## src/rtl/alu_seq_ctrl_if.sv

```systemverilog
// Operand/function request, ALU drive/return and display-status bundle for alu_seq_ctrl.
// The master side requests operations and supplies the ALU result; the slave is the sequencer.
interface alu_seq_ctrl_if #(
    parameter int width = 6
);
    logic                 start;
    logic [width-1:0]     a_in;
    logic [width-1:0]     b_in;
    logic [1:0]           func_in;
    logic [width-1:0]     alu_a;
    logic [width-1:0]     alu_b;
    logic [1:0]           alu_func;
    logic [2*width-1:0]   alu_result;
    logic                 alu_ovf;
    logic [2*width-1:0]   result;
    logic                 err;
    logic                 busy;
    logic                 done;
    logic                 show_operands;

    modport master (
        output start, a_in, b_in, func_in, alu_result, alu_ovf,
        input  alu_a, alu_b, alu_func, result, err, busy, done, show_operands
    );

    modport slave (
        input  start, a_in, b_in, func_in, alu_result, alu_ovf,
        output alu_a, alu_b, alu_func, result, err, busy, done, show_operands
    );
endinterface

```

## src/rtl/alu_seq_ctrl.sv

```systemverilog
// Latches operands on start, gives the ALU one settle cycle, registers result/overflow,
// then alternates the display between result and operand views every dwell cycles.
module alu_seq_ctrl #(
    parameter int width = 6,
    parameter int dwell = 4,
    parameter int cnt_w = 3
) (
    input  logic              clk,
    input  logic              rst,
    alu_seq_ctrl_if.slave     bus
);
    typedef enum logic [1:0] {
        IDLE     = 2'd0,
        EXEC     = 2'd1,
        SHOW_RES = 2'd2,
        SHOW_OPS = 2'd3
    } state_e;

    localparam logic [cnt_w-1:0] CNT_LAST = cnt_w'(dwell - 1);

    state_e               state_q, state_d;
    logic [width-1:0]     a_q, a_d;
    logic [width-1:0]     b_q, b_d;
    logic [1:0]           func_q, func_d;
    logic [2*width-1:0]   result_q, result_d;
    logic                 err_q, err_d;
    logic                 done_q, done_d;
    logic [cnt_w-1:0]     cnt_q, cnt_d;

    always_ff @(posedge clk) begin
        if (rst) begin
            state_q  <= IDLE;
            a_q      <= '0;
            b_q      <= '0;
            func_q   <= '0;
            result_q <= '0;
            err_q    <= 1'b0;
            done_q   <= 1'b0;
            cnt_q    <= '0;
        end else begin
            state_q  <= state_d;
            a_q      <= a_d;
            b_q      <= b_d;
            func_q   <= func_d;
            result_q <= result_d;
            err_q    <= err_d;
            done_q   <= done_d;
            cnt_q    <= cnt_d;
        end
    end

    always_comb begin
        state_d  = state_q;
        a_d      = a_q;
        b_d      = b_q;
        func_d   = func_q;
        result_d = result_q;
        err_d    = err_q;
        done_d   = 1'b0;
        cnt_d    = cnt_q;

        case (state_q)
            IDLE: begin
                if (bus.start) begin
                    a_d     = bus.a_in;
                    b_d     = bus.b_in;
                    func_d  = bus.func_in;
                    state_d = EXEC;
                end
            end
            EXEC: begin
                // start is deliberately ignored here: no re-latch and no queueing
                result_d = bus.alu_result;
                err_d    = bus.alu_ovf;
                done_d   = 1'b1;
                cnt_d    = '0;
                state_d  = SHOW_RES;
            end
            SHOW_RES, SHOW_OPS: begin
                if (bus.start) begin
                    a_d     = bus.a_in;
                    b_d     = bus.b_in;
                    func_d  = bus.func_in;
                    state_d = EXEC;
                end else if (err_q) begin
                    cnt_d   = '0;
                    state_d = SHOW_RES;
                end else if (cnt_q == CNT_LAST) begin
                    cnt_d   = '0;
                    state_d = (state_q == SHOW_RES) ? SHOW_OPS : SHOW_RES;
                end else begin
                    cnt_d   = cnt_q + 1'b1;
                end
            end
            default: state_d = IDLE;
        endcase
    end

    assign bus.alu_a         = a_q;
    assign bus.alu_b         = b_q;
    assign bus.alu_func      = func_q;
    assign bus.result        = result_q;
    assign bus.err           = err_q;
    assign bus.done          = done_q;
    assign bus.busy          = (state_q == EXEC);
    assign bus.show_operands = (state_q == IDLE) || (state_q == SHOW_OPS);
endmodule

```

## src/flat_wrapper.sv

```systemverilog
// flat-port wrapper written by rule: the top's interface ports become plain ports
module alu_seq_ctrl_flat 
#(
    parameter int width = 6,
    parameter int dwell = 4,
    parameter int cnt_w = 3
)
  (clk, rst, bus_start, bus_a_in, bus_b_in, bus_func_in, bus_alu_result, bus_alu_ovf, bus_alu_a, bus_alu_b, bus_alu_func, bus_result, bus_err, bus_busy, bus_done, bus_show_operands);
  alu_seq_ctrl_if #(.width(width)) bus_i ();
  input  logic clk;
  input  logic rst;
  input wire logic [$bits(bus_i.start)-1:0] bus_start;
  input wire logic [$bits(bus_i.a_in)-1:0] bus_a_in;
  input wire logic [$bits(bus_i.b_in)-1:0] bus_b_in;
  input wire logic [$bits(bus_i.func_in)-1:0] bus_func_in;
  input wire logic [$bits(bus_i.alu_result)-1:0] bus_alu_result;
  input wire logic [$bits(bus_i.alu_ovf)-1:0] bus_alu_ovf;
  output wire logic [$bits(bus_i.alu_a)-1:0] bus_alu_a;
  output wire logic [$bits(bus_i.alu_b)-1:0] bus_alu_b;
  output wire logic [$bits(bus_i.alu_func)-1:0] bus_alu_func;
  output wire logic [$bits(bus_i.result)-1:0] bus_result;
  output wire logic [$bits(bus_i.err)-1:0] bus_err;
  output wire logic [$bits(bus_i.busy)-1:0] bus_busy;
  output wire logic [$bits(bus_i.done)-1:0] bus_done;
  output wire logic [$bits(bus_i.show_operands)-1:0] bus_show_operands;
  assign bus_i.start = bus_start;
  assign bus_i.a_in = bus_a_in;
  assign bus_i.b_in = bus_b_in;
  assign bus_i.func_in = bus_func_in;
  assign bus_i.alu_result = bus_alu_result;
  assign bus_i.alu_ovf = bus_alu_ovf;
  assign bus_alu_a = bus_i.alu_a;
  assign bus_alu_b = bus_i.alu_b;
  assign bus_alu_func = bus_i.alu_func;
  assign bus_result = bus_i.result;
  assign bus_err = bus_i.err;
  assign bus_busy = bus_i.busy;
  assign bus_done = bus_i.done;
  assign bus_show_operands = bus_i.show_operands;
  alu_seq_ctrl #(.width(width), .dwell(dwell), .cnt_w(cnt_w)) u_core (.clk(clk), .rst(rst), .bus(bus_i));
endmodule
```

## config.mk

```make
export PLATFORM = asap7
export DESIGN_NAME = alu_seq_ctrl_flat
export DESIGN_NICKNAME = d
export VERILOG_FILES = /design/src/rtl/alu_seq_ctrl_if.sv /design/src/rtl/alu_seq_ctrl.sv /design/src/flat_wrapper.sv
export SDC_FILE = /design/constraint.sdc
export NUM_CORES = 1
export LEC_CHECK = 0
export BUFFER_PORTS_ARGS = -buffer_cell BUFx2_ASAP7_75t_R
export CAP_MARGIN = 40
export CORE_UTILIZATION = 44
export CORNER = TC
export DETAILED_ROUTE_END_ITERATION = 12
export PLACE_DENSITY = 0.76
export SYNTH_ARGS = -nofsm -noshare
export SYNTH_HDL_FRONTEND = slang
export SYNTH_SLANG_ARGS = --single-unit
```

## constraint.sdc

```tcl
# times in ps, capacitances in fF
create_clock -name clk -period 210 [get_ports clk]
set_input_delay 31.5 -clock clk [delete_from_list [all_inputs] [get_ports clk]]
set_output_delay 31.5 -clock clk [all_outputs]
set_load 2 [all_outputs]
```

## asap7_excerpts/config.mk

```make
# From asap7/config.mk (excerpt)
# The design's config.mk overrides what is set with ?=.
export DONT_USE_CELLS          = *x1p*_ASAP7* *xp*_ASAP7*
export DONT_USE_CELLS          += SDF* ICG*
export PLACE_DENSITY ?= 0.60
export MIN_ROUTING_LAYER       ?= M2
export MIN_CLK_ROUTING_LAYER   ?= M4
export MAX_ROUTING_LAYER       ?= M7
```

## asap7_excerpts/tech.lef

```lef
# From asap7/lef/asap7_tech_1x_201209.lef (excerpt)
LAYER M2
  TYPE ROUTING ;
  DIRECTION HORIZONTAL ;
  WIDTH 0.018 ;
  PITCH 0.045 0.036 ;
END M2
LAYER M3
  TYPE ROUTING ;
  DIRECTION VERTICAL ;
  PITCH 0.036 ;
  WIDTH 0.018 ;
END M3
LAYER M4
  TYPE ROUTING ;
  DIRECTION HORIZONTAL ;
  PITCH 0.048 ;
  WIDTH 0.024 ;
END M4
LAYER M5
  TYPE ROUTING ;
  DIRECTION VERTICAL ;
  PITCH 0.048 ;
  WIDTH 0.024 ;
END M5
LAYER M6
  TYPE ROUTING ;
  DIRECTION HORIZONTAL ;
  PITCH 0.064 ;
  WIDTH 0.032 ;
END M6
LAYER M7
  TYPE ROUTING ;
  DIRECTION VERTICAL ;
  PITCH 0.064 ;
  WIDTH 0.032 ;
  TYPE ROUTING ;
  DIRECTION VERTICAL ;
END M7
# From asap7/lef/asap7sc7p5t_28_R_1x_220121a.lef (excerpt)
SITE asap7sc7p5t
  CLASS CORE ;
  SIZE 0.054 BY 0.270 ;
END asap7sc7p5t
```

## asap7_excerpts/setRC.tcl

```tcl
# From asap7/setRC.tcl (excerpt)
# Resistance in kohm and capacitance in fF, per um of wire. Final timing uses extracted values instead.
set_layer_rc -layer M2 -resistance 4.62311E-02 -capacitance 1.84542E-01
set_layer_rc -layer M3 -resistance 3.63251E-02 -capacitance 1.53955E-01
set_layer_rc -layer M4 -resistance 2.03083E-02 -capacitance 1.89434E-01
set_layer_rc -layer M5 -resistance 1.93005E-02 -capacitance 1.71593E-01
set_layer_rc -layer M6 -resistance 1.18619E-02 -capacitance 1.76146E-01
set_layer_rc -layer M7 -resistance 1.25311E-02 -capacitance 1.47030E-01
set_wire_rc -signal -resistance 3.23151E-02 -capacitance 1.73323E-01
set_wire_rc -clock -resistance 5.13971E-02 -capacitance 1.44549E-01
```

## asap7_excerpts/cells.lib

```liberty
/* An excerpt, not the whole library; the values are those that the flow read. Cells: for some kinds
   of gate, the type with the most instances after synthesis (run 1). It also covers part of the
   worst setup path after synthesis (run 1). Some of that path's arcs have their delay table, in
   full. Units and nominal conditions, the same in each file, are given once. Everything else is
   left out. */
/* asap7/lib/NLDM/asap7sc7p5t_INVBUF_RVT_TT_nldm_220122.lib.gz */
library (asap7sc7p5t_INVBUF_RVT_TT_nldm_211120) {
  delay_model : table_lookup;
  capacitive_load_unit (1,ff);
  leakage_power_unit : "1pW";
  time_unit : "1ps";
  voltage_unit : "1V";
  input_threshold_pct_fall : 50;
  input_threshold_pct_rise : 50;
  nom_temperature : 25;
  nom_voltage : 0.7;
  output_threshold_pct_fall : 50;
  output_threshold_pct_rise : 50;
  slew_lower_threshold_pct_fall : 10;
  slew_lower_threshold_pct_rise : 10;
  slew_upper_threshold_pct_fall : 90;
  slew_upper_threshold_pct_rise : 90;
  operating_conditions (PVT_0P7V_25C) {
    process : 1;
    temperature : 25;
    voltage : 0.7;
  }
  lu_table_template (delay_template_7x7_x1) {
    variable_1 : input_net_transition;
    variable_2 : total_output_net_capacitance;
  }
  cell (BUFx6f_ASAP7_75t_R) {
    area : 0.1458;
    pin (Y) {
      direction : output;
      function : "A";
      timing () {
        related_pin : "A";
        timing_sense : positive_unate;
        timing_type : combinational;
        cell_fall (delay_template_7x7_x1) {
          index_1 ("5, 10, 20, 40, 80, 160, 320");
          index_2 ("2.88, 5.76, 11.52, 23.04, 46.08, 92.16, 184.32");
          values ( \
            "15.8558, 18.1043, 21.8641, 28.5753, 41.4033, 66.7055, 117.228", \
            "17.6858, 19.9362, 23.7036, 30.4251, 43.2495, 68.5685, 119.083", \
            "21.2604, 23.4789, 27.2467, 33.9522, 46.7578, 72.028, 122.543", \
            "27.2737, 29.6023, 33.501, 40.2615, 53.0502, 78.4474, 128.971", \
            "35.5785, 38.1133, 42.1747, 49.1103, 61.9839, 87.2891, 137.748", \
            "46.8189, 49.6562, 54.0969, 61.3466, 74.2953, 99.6163, 150.213", \
            "62.2754, 65.5446, 70.569, 78.3292, 91.6669, 116.761, 167" \
          );
        }
      }
    }
    pin (A) {
      direction : input;
      capacitance : 1.20287;
    }
  }
  cell (INVx1_ASAP7_75t_R) {
    area : 0.04374;
    leakage_power () {
      value : 51.1588;
    }
    pin (Y) {
      direction : output;
      function : "!A";
    }
    pin (A) {
      direction : input;
      capacitance : 0.619928;
    }
  }
  cell (INVx4_ASAP7_75t_R) {
    area : 0.08748;
    pin (Y) {
      direction : output;
      function : "!A";
      timing () {
        related_pin : "A";
        timing_sense : negative_unate;
        timing_type : combinational;
        cell_fall (delay_template_7x7_x1) {
          index_1 ("5, 10, 20, 40, 80, 160, 320");
          index_2 ("2.88, 5.76, 11.52, 23.04, 46.08, 92.16, 184.32");
          values ( \
            "5.77387, 8.1719, 12.8876, 22.3056, 41.0858, 78.6737, 153.832", \
            "7.3937, 9.92727, 14.6436, 24.0479, 42.7903, 80.4096, 155.504", \
            "9.68742, 13.0611, 18.2537, 27.7135, 46.4989, 84.037, 159.265", \
            "12.6876, 17.405, 24.3913, 34.9901, 53.5655, 91.2315, 166.59", \
            "16.5167, 23.0462, 32.7445, 46.9008, 68.0923, 105.41, 180.271", \
            "21.3209, 30.2569, 43.6063, 62.9161, 92.1205, 134.655, 209.699", \
            "26.8802, 39.1896, 57.7266, 84.6504, 124.323, 182.389, 268.219" \
          );
        }
      }
    }
    pin (A) {
      direction : input;
      capacitance : 2.33645;
    }
  }
}
/* asap7/lib/NLDM/asap7sc7p5t_OA_RVT_TT_nldm_211120.lib.gz */
library (asap7sc7p5t_OA_RVT_TT_nldm_211120) {
  cell (OA211x2_ASAP7_75t_R) {
    area : 0.11664;
    leakage_power () {
      value : 158.446;
    }
    pin (Y) {
      direction : output;
      function : "(A1 * B * C) + (A2 * B * C)";
    }
    pin (A1) {
      direction : input;
      capacitance : 0.488092;
    }
    pin (A2) {
      direction : input;
      capacitance : 0.516908;
    }
    pin (B) {
      direction : input;
      capacitance : 0.393812;
    }
    pin (C) {
      direction : input;
      capacitance : 0.404454;
    }
  }
}
/* asap7/lib/NLDM/asap7sc7p5t_SEQ_RVT_TT_nldm_220123.lib */
library (asap7sc7p5t_SEQ_RVT_TT_nldm_220123) {
  lu_table_template (delay_template_7x7) {
    variable_1 : input_net_transition;
    variable_2 : total_output_net_capacitance;
  }
  cell (DFFHQNx1_ASAP7_75t_R) {
    area : 0.2916;
    leakage_power () {
      value : 229.737;
    }
    pin (QN) {
      direction : output;
      function : "IQN";
      timing () {
        related_pin : "CLK";
        timing_sense : non_unate;
        timing_type : rising_edge;
        cell_rise (delay_template_7x7) {
          index_1 ("5, 10, 20, 40, 80, 160, 320");
          index_2 ("0.72, 1.44, 2.88, 5.76, 11.52, 23.04, 46.08");
          values ( \
            "46.8856, 51.7585, 59.6949, 73.0025, 96.6372, 142.289, 233.065", \
            "48.6113, 53.4897, 61.4278, 74.7336, 98.3684, 144.016, 234.801", \
            "51.8696, 56.7494, 64.6866, 77.9935, 101.628, 147.28, 238.056", \
            "57.2704, 62.1524, 70.0953, 83.3979, 107.046, 152.682, 243.462", \
            "64.7174, 69.5804, 77.5282, 90.8352, 114.478, 160.117, 250.894", \
            "74.8327, 79.7006, 87.6505, 100.964, 124.6, 170.263, 261.046", \
            "88.0252, 92.9301, 100.866, 114.184, 137.832, 183.475, 274.383" \
          );
        }
      }
    }
    pin (CLK) {
      direction : input;
      capacitance : 0.474736;
    }
    pin (D) {
      direction : input;
      capacitance : 0.558822;
    }
    ff (IQN,IQNN) {
      clocked_on : "CLK";
      next_state : "!D";
    }
  }
}
```

# Use of the excerpt's cells after synthesis (run 1)
# synth_cell_usage
cell_type	count	area_um2
DFFHQNx1	33	9.623
INVx1	32	1.400
OA211x2	29	3.383
BUFx6f	1	0.146
INVx4	1	0.087
types not in the excerpt (15)	57	5.278
total	153	19.916

# Slew, load and delay along the worst setup path after synthesis (run 1)
# Ideal clock, no wire load.
# synth_path_start
path_kind	register to register
launch_clock_arrival_ps	0.0
# synth_arcs
cell_type	arc	edge_in_out	in_slew_ps	load_cap_fF	arc_delay_ps
DFFHQNx1	CLK to QN	rise to rise	0.0	6.03	72.4
INVx4	A to Y	rise to fall	63.0	3.21	15.6
AO21x1	A2 to Y	fall to fall	18.0	1.20	24.7
BUFx6f	A to Y	fall to fall	13.0	10.89	24.4
BUFx12f	A to Y	fall to fall	17.1	8.01	21.5
NAND2x1	B to Y	fall to rise	10.1	0.39	8.8
OA211x2	B to Y	rise to rise	14.8	0.56	26.8
# synth_path_end
arrival_time_ps	194.1
required_ps	189.9
slack_ps	-4.2

==> flow_summary_export.csv, run 1 <==
group,metric,value,unit
logic_synthesis,synth-seq-cells,33,
timing,rsz0062_at_grt,"true",
critical_path,reg2reg_slack,-14,ps
placed_design,gp_congestion,0.497,
routing,drcViolationCount,0,
routing,postRouteAntennaNets,0,
timing,skew,4.52,ps
cts,cts_tree,"done",
timing,fin_ws,-18.3,ps
global_route,grt_max_degree,29,
global_route,grt_pass1_vias,1454,
cts,root_buffer,"BUFx2",
timing,tightest_slew,42.1,ps
critical_path,setup.worst_path.start,"u_core.state_q[0]$_SDFFE_PP0P_",
logic_synthesis,yosys_warnings,1,
logic_synthesis,yosysSeqAreaShare,0.483,
die,dieArea,76.2,um2
layout,diodes,0,
layout,area_growth,40.1,%
pwr,power.density,16000,nW/um2
critical_path,endpoint,"bus_show_operands",
critical_path,startpoint_type,"flip-flop",
critical_path,timing.rr.start,"u_core.state_q[0]$_SDFFE_PP0P_",
critical_path,worstPathArrival,197,ps
layout,drive_above_1_share,0.566,
run,max_cap_viol_count,0,
cts,cts_num_sinks,33,
global_route,grt_overflow,0,
critical_path,worstReg2RegEnd,"u_core.cnt_q[1]$_SDFFE_PP0P_",
global_route,gr-usage-m3,0.115,
die,initial_core_util,0.459,
cts,clk_pin_slew,31,ps
global_route,grt_pass1_wl,629,um
critical_path,cp_max_fo,2,
logic_synthesis,postSynthAreaPerCell,0.130,um2
pwr,vdd_drop_max,3.15,mV
die,die_y,8.73,um
layout,utilization,0.643,
pwr,p_leak,0.0253,uW
critical_path,end_kind,"primary output",
placed_design,dpl.hpwl,287,um
die,rows,24,
cts,cts_buffers,5,
timing,slew_violations,0,
logic_synthesis,synth_area,19.9,um2
routing,vias,1561,
layout,fin_nets,255,
cts,insertion_delay,51,ps
timing,final_period_minus_worst_setup_slack,228,ps
die,io_pins,60,
placed_design,io_buffer_count,59,
die,coreArea,43.4,um2
critical_path,criticalPathCategory,"flip-flop to primary output",
outcome,status,"finished with violations",
routing,dr.pass1.iters,4,
die,fp.dieW,8.73,um
cts,cts_buffer_depth,2,
global_route,m4_usage,0.0381,
critical_path,crit_required,179,ps
logic_synthesis,synthDistinctLibCells,20,
timing,setup_violations,18,
critical_path,reg2reg_depth,6,
timing,fin_setup_tns,-144,ps
logic_synthesis,synth.top_cell.area_share,0.483,
timing,timing.slew.headroom,0.868,
timing,timing.final.crit_share,1.09,
cts,h-tree-depth,2,
logic_synthesis,synthCells,153,
timing,clock.fmax,4380,MHz
layout,fillers,229,
routing,postRouteWirelength,411,um
logic_synthesis,syn_nets,183,
logic_synthesis,synthTopCellsByArea,"DFFHQNx1, OA211x2, INVx1",
global_route,grt_util_all_layers,0.0654,
global_route,use_m2,0.137,
logic_synthesis,yosysTopAreaCell,"DFFHQNx1",
global_route,grt.busiest_layer,"M2",
routing,viasPerCell,5.70,
routing,wl_per_cell,1.50,um
timing,hold_viol,0,
routing,drt_iter0_markers,17,
min_path,hp-class,"input pin to flip-flop",
outcome,violations,"setup timing",
[flip-flops by register name, indices dropped and copies added (netlist names)]
| signal | flops |
|---|---|
| u_core.bus.alu_func | 2 |
| u_core.bus.done | 1 |
| u_core.state_q | 2 |
| u_core.bus.err | 1 |
| u_core.bus.alu_a | 6 |
| u_core.bus.result | 12 |
| u_core.cnt_q | 3 |
| u_core.bus.alu_b | 6 |
[kinds of logic after synthesis]
| family | Yosys count | synth area share |
|---|---|---|
| AO/OA/AOI/OAI | 36 | 0.204 |
| XOR/XNOR | 1 | 0.00805 |
| buffers and inverters | 44 | 0.132 |
| flip-flops | 33 | 0.483 |
| AND/OR/NAND/NOR | 39 | 0.173 |
[final cells by class]
class / count / area (um2) / share of cell area
flip-flops and latches: 33 / 9.64 / 0.345
multi-input cells: 76 / 8.09 / 0.290
well taps: 48 / 1.40 / 0.0502
inverters: 34 / 1.59 / 0.0569
clock buffers: 8 / 0.846 / 0.0303
repair buffers: 75 / 6.34 / 0.227
[worst min-delay path by stage]
stage,startpoint,endpoint,slack (ps),cells past startpoint
2_1_floorplan,rst,u_core.state_q[1]$_SDFFE_PP0P_,29,1
3_3_place_gp,rst,u_core.state_q[1]$_SDFFE_PP0P_,50,2
3_5_place_dp,rst,u_core.state_q[1]$_SDFFE_PP0P_,49,2
4_1_cts,rst,u_core.state_q[1]$_SDFFE_PP0P_,5,3
5_1_grt,rst,u_core.state_q[1]$_SDFFE_PP0P_,3,3
6_report,rst,u_core.state_q[1]$_SDFFE_PP0P_,5,3
[critical path, cell delays in order, from the launching register on]
cell      delay, ps
DFFHQNx2         70
BUFx6f           22
XNOR2x2          35
BUFx6f           18
[cells in the mapped netlist]
master,n
BUFx4f,1
AND3x1,3
BUFx12f,1
INVx2,1
DFFHQNx1,33
AND2x2,2
BUFx2,4
BUFx6f,1
AO21x1,5
INVx4,1
AND5x1,1
OR3x1,13
AO221x1,1
NAND2x1,16
OA21x2,1
OA211x2,29
BUFx3,3
NOR2x1,4
XNOR2x2,1
INVx1,32
[layer usage]
metal | routed length (um) | vias to the layer above
M7 | 0 | -
M6 | 0 | 0
M5 | 22 | 0
M4 | 51 | 30
M3 | 180 | 101
M2 | 157 | 786
M1 | - | 644
[where the power goes]
part / leakage (uW) / switching, uW / internal [uW] / total (uW)
combinational: 0.0168 / 46.5 / 57.6 / 104
sequential: 0.00748 / 9.43 / 204 / 213
clock: 0.00102 / 61.6 / 68.5 / 130
total: 0.0253 / 118 / 330 / 447
[metrics by stage]
stage | setup WS (ps) | cell area, um2 | total power (uW) | hold WS (ps) | std cells
final | -18.3 | 27.9 | 447 | 5.39 | 274
after global routing | -24.3 | 27.9 | 460 | 2.83 | 274
after CTS | -18.4 | 26.9 | 439 | 4.74 | 272
after floorplan | 2.10 | 19.9 | 281 | 28.8 | 153
after detailed placement | 5.85 | 25.5 | 311 | 49.2 | 258
after global placement | 7.91 | 25.5 | 310 | 49.8 | 258
[repair_timing]
action | CTS | global route
hold buffers | 1 | 0
setup buffers | 5 | 0
endpoints found under the hold margin | 1 | 0
pin swaps | 1 | 8
resized for setup | 5 | 17
gates cloned | 0 | 2
endpoints found under the setup margin | 2 | 26
[cells in the final DEF, fill, tap and decap left out, types with 2 or more instances in the layout]
cell type	Yosys	routed
AND2x2	2	2
INVx4	1	2
BUFx2	4	65
OA211x2	29	29
BUFx4f	1	2
BUFx3	3	6
DFFHQNx1	33	32
INVx1	32	31
BUFx6f	1	7
NAND2x2	0	7
AO21x1	5	4
NAND2x1	16	9
AND3x1	3	3
BUFx10	0	2
NOR2x1	4	4
OR3x1	13	13
Note: power is estimated with default switching activity, not from simulation.
==> inputs of run 2 (changes only) <==
- CORE_UTILIZATION: 44 -> 35
- GPL_TIMING_DRIVEN: not set -> 1
- PLACE_DENSITY: 0.76 -> not set
==> flow_summary_export.csv, run 2 (synthesis results as in run 1) <==
group,metric,value,unit
timing,skew,4.68,ps
die,rows,27,
layout,multi_input_area,8.03,um2
die,initial_core_util,0.364,
layout,final_cell_mix,"BUFx2, DFFHQNx1, INVx1",
timing,rsz0062_at_grt,"true",
timing,tightest_slew,46.3,ps
routing,top_layer,"M5",
timing,timing.final.crit_share,1.08,
cts,h-tree-depth,2,
global_route,grt_overflow,0,
global_route,grt_util_all_layers,0.0558,
critical_path,worstPathArrival,195,ps
routing,drt_iter0_markers,29,
routing,viasPerCell,5.47,
timing,setup_violations,28,
routing,dr.pass1.iters,2,
cts,insertion_delay,50,ps
placed_design,gp_congestion,0.507,
die,coreArea,54.7,um2
cts,cts_num_sinks,33,
die,fp.dieW,9.54,um
routing,vias,1576,
die,die_y,9.54,um
cts,cts_tree,"done",
global_route,grt_max_degree,29,
cts,clk_pin_slew,32,ps
critical_path,criticalPathCategory,"flip-flop to primary output",
timing,timing.slew.headroom,0.855,
timing,fin_ws,-16.1,ps
routing,wl_m4,48,um
critical_path,end_kind,"primary output",
timing,final_period_minus_worst_setup_slack,226,ps
critical_path,cp_max_fo,2,
layout,largest_reg_flops,12,
placed_design,dpl_cell_area,25.7,um2
routing,wl_m3,189,um
pwr,p_leak,0.0266,uW
critical_path,startpoint_type,"flip-flop",
layout,finalNonFillerCells,288,
layout,fin_area,28.7,um2
routing,drcViolationCount,0,
layout,regArea,9.64,um2
placed_design,dpl.hpwl,289,um
outcome,status,"finished with violations",
die,io_pins,60,
routing,postRouteAntennaNets,0,
timing,slew_violations,0,
cts,cts_buffers,5,
pwr,vdd_drop_max,3.59,mV
placed_design,dpl.cell_count,265,
timing,clock.fmax,4420,MHz
min_path,hp-class,"input pin to flip-flop",
layout,area_growth,44.3,%
global_route,grt_pass1_vias,1504,
die,dieArea,91.1,um2
routing,postRouteWirelength,426,um
cts,cts_buffer_depth,2,
outcome,violations,"setup timing",
placed_design,io_buffer_count,59,
layout,drive_above_1_share,0.573,
cts,root_buffer,"BUFx2",
critical_path,crit_required,179,ps
routing,wl_m2,170,um
layout,fin_nets,263,
layout,diodes,0,
run,max_cap_viol_count,0,
routing,wl_per_cell,1.48,um
pwr,power.density,15200,nW/um2
global_route,grt_pass1_wl,640,um
timing,hold_viol,0,
layout,fillers,296,
layout,final_common_cell,"BUFx2",
-- run 2: changes by cell type in the layout (fill, tap and decap cells not counted) --
cell / change
NAND2x1: +2
AND2x4: +1
AND2x2: -1
BUFx4f: -1
INVx4: -1
BUFx12f: +1
INVx3: +1
BUFx3: +9
BUFx10: -1
NAND2x2: -2
-- run 2: path summary, 6_finish.rpt --
path,from,to,slack (ps),cells after the start
max,u_core.state_q[0]$_SDFFE_PP0P_,bus_show_operands,-16,3
min,bus_a_in[4],u_core.bus.alu_a[4]$_SDFFE_PP0P_,8,2
max reg2reg,u_core.state_q[0]$_SDFFE_PP0P_,u_core.cnt_q[1]$_SDFFE_PP0P_,-15,7
min reg2reg,u_core.cnt_q[2]$_SDFFE_PP0P_,u_core.cnt_q[2]$_SDFFE_PP0P_,60,1
-- run 2: critical path, cell delays in order (launching register included) --
cell	delay, ps
DFFHQNx2	70
BUFx6f	22
XNOR2x2	35
BUFx6f	18
-- run 2: what timing repair did --
action | CTS | global route
gates resized for setup | 9 | 15
setup endpoints to repair | 2 | 17
hold endpoints to repair | 1 | 0
setup buffers | 3 | 9
cloned | 0 | 2
hold buffers | 1 | 0
pin swaps | 1 | 10
-- run 2: final cells by class --
cell class | count | share of cell area
clock buffer | 8 | 0.0249
timing repair buffer | 83 | 0.251
tap | 54 | 0.0548
inverter | 34 | 0.0548
multi-input combinational | 76 | 0.280
sequential | 33 | 0.335
-- run 2: power by group --
group          switching (uW)  internal, uW
Clock                    59.8          53.3
Sequential               8.54           204
Combinational            48.0          62.9
-- run 2: layer usage --
layer  track usage  vias up
M7               0        -
M6               0        0
M5          0.0226        0
M4          0.0354       29
M3           0.102       93
M2           0.115      794
M1               -      660
-- run 2: through the flow --
| step | worst slack, ps | power [uW] | setup TNS, ps | util | hold WS, ps |
|---|---|---|---|---|---|
| detailed placement | 1.98 | 311 | 0 | 0.469 | 50.3 |
| finish | -16.1 | 436 | -184 | 0.525 | 7.93 |
| global placement | 5.09 | 312 | 0 | 0.469 | 50.3 |
| CTS | -24.8 | 427 | -48.1 | 0.496 | 5.54 |
| global route | -22.8 | 452 | -301 | 0.525 | 1.60 |
| floorplan | 2.10 | 281 | 0 | - | 28.8 |
==> inputs of run 3 (changes only) <==
- PLACE_DENSITY: not set -> 0.66
==> flow_summary_export.csv, run 3 (synthesis results as in run 1) <==
group,metric,value,unit
routing,postRouteAntennaNets,0,
timing,slew_violations,0,
routing,vias,1627,
critical_path,reg2reg_slack,-8,ps
die,rows,27,
critical_path,crit_chain,"BUFx6f > XNOR2x2 > BUFx6f",
placed_design,io_buffer_count,59,
timing,timing.slew.headroom,0.810,
run,max_cap_viol_count,0,
routing,postRouteWirelength,436,um
layout,fin_area,28.4,um2
critical_path,critPathMostFrequentCell,"BUFx6f",
layout,final_common_cell,"BUFx2",
die,coreArea,54.7,um2
timing,rsz0062_at_grt,"true",
pwr,power.density,15600,nW/um2
routing,wl_m2,180,um
routing,drcViolationCount,0,
cts,cts_buffer_depth,2,
die,initial_core_util,0.364,
layout,fin_nets,259,
routing,wl_m3,178,um
timing,clock.fmax,4370,MHz
layout,largest_reg_flops,12,
timing,fin_ws,-18.7,ps
critical_path,cpPeakStageDelay,69,ps
critical_path,cp_max_fo,5,
placed_design,dp_slack,9.69,ps
critical_path,endpoint,"bus_show_operands",
cts,clk_pin_slew,32,ps
layout,diodes,0,
routing,viasPerCell,5.73,
layout,finalNonFillerCells,284,
global_route,grt_max_degree,31,
global_route,grt_util_all_layers,0.0569,
timing,skew,2.96,ps
die,fp.dieW,9.54,um
cts,cts_num_sinks,33,
timing,final_period_minus_worst_setup_slack,229,ps
timing,fin_setup_tns,-107,ps
pwr,p_leak,0.0258,uW
routing,dr.pass1.iters,3,
min_path,hp-class,"input pin to flip-flop",
timing,tightest_slew,60.6,ps
placed_design,dpl.cell_count,266,
cts,cts_tree,"done",
layout,utilization,0.519,
critical_path,startpoint_type,"flip-flop",
placed_design,dpl.hpwl,299,um
critical_path,setup.worst_path.start,"u_core.state_q[0]$_SDFFE_PP0P_",
outcome,violations,"setup timing",
layout,final_cell_mix,"BUFx2, DFFHQNx1, INVx1",
timing,setup_violations,16,
critical_path,crit_required,179,ps
cts,cts_buffers,5,
critical_path,criticalPathCategory,"flip-flop to primary output",
cts,root_buffer,"BUFx2",
die,die_y,9.54,um
outcome,status,"finished with violations",
die,dieArea,91.1,um2
critical_path,reg2reg_depth,6,
routing,wl_m4,56,um
min_path,hp-start,"bus_func_in[0]",
critical_path,worstPathArrival,197,ps
placed_design,gp_congestion,0.502,
cts,insertion_delay,50,ps
critical_path,end_kind,"primary output",
timing,hold_viol,0,
cts,h-tree-depth,2,
layout,drive_above_1_share,0.574,
routing,wl_per_cell,1.54,um
routing,drt_iter0_markers,24,
placed_design,dpl_cell_area,25.7,um2
timing,timing.final.crit_share,1.09,
critical_path,worstReg2RegEnd,"u_core.bus.alu_b[2]$_SDFFE_PP0P_",
pwr,vdd_drop_max,3.11,mV
critical_path,slowest_stage,"DFFHQNx2",
die,io_pins,60,
global_route,grt_overflow,0,
layout,area_growth,42.7,%
global_route,grt_pass1_vias,1474,
critical_path,timing.rr.start,"u_core.state_q[1]$_SDFFE_PP0P_",
global_route,grt_pass1_wl,651,um
-- run 3: cell types whose count changed in the layout (fill, tap and decap cells not counted), sizes merged --
| cell | delta |
|---|---|
| BUF | -4 |
-- run 3: stage by stage --
stage / total power (uW) / hold WS, ps
after floorplan: 281 / 28.8
after global placement: 312 / 50.9
after detailed placement: 312 / 51.1
after CTS: 436 / 5.61
after global routing: 457 / 2.88
final: 445 / 7.55
-- run 3: where the power goes --
group / leakage [uW] / total, uW / switching [uW] / internal (uW)
combinational: 0.0174 / 108 / 48.1 / 60.0
clock: 0.000921 / 124 / 62.6 / 61.3
sequential: 0.00748 / 212 / 8.84 / 204
total: 0.0258 / 445 / 120 / 325
-- run 3: worst min-delay path by stage --
stage                                     endpoint  depth (start not counted)
2_1_floorplan       u_core.state_q[1]$_SDFFE_PP0P_                          1
3_3_place_gp        u_core.state_q[1]$_SDFFE_PP0P_                          2
3_5_place_dp        u_core.state_q[1]$_SDFFE_PP0P_                          2
4_1_cts             u_core.state_q[1]$_SDFFE_PP0P_                          3
5_1_grt        u_core.bus.alu_func[0]$_SDFFE_PP0P_                          2
6_report       u_core.bus.alu_func[0]$_SDFFE_PP0P_                          2
-- run 3: layout make-up --
| class | instances | area (um2) |
|---|---|---|
| clock buffers | 8 | 0.802 |
| fillers | 293 | 26.3 |
| inverters | 34 | 1.59 |
| multi-input cells | 76 | 8.09 |
| flip-flops and latches | 33 | 9.64 |
| well taps | 54 | 1.57 |
| repair buffers | 79 | 6.72 |
-- run 3: critical path, delay by kind of cell, from the launching register on --
| kind | cells | cell delay, ps |
|---|---|---|
| xor gates and xnor gates | 1 | 36 |
| buffers and inverters | 2 | 41 |
| DFF | 1 | 69 |
-- run 3: layer usage --
| layer | share of wire | vias up | GRT usage |
|---|---|---|---|
| M2 | 0.41 | 838 | 0.131 |
| M5 | 0.046 | 0 | 0.0235 |
| M3 | 0.41 | 111 | 0.0914 |
| M6 | 0 | 0 | 0 |
| M7 | 0 | - | 0 |
| M4 | 0.13 | 26 | 0.0367 |
| M1 | - | 652 | - |
-- run 3: what timing repair did --
action                                  CTS  global route
resized for setup                         6            19
gates cloned                              0             3
endpoints found under the hold margin     1             0
pin swaps                                 2            15
hold buffers                              1             0
endpoints found under the setup margin    2            29
setup buffers                             3             3
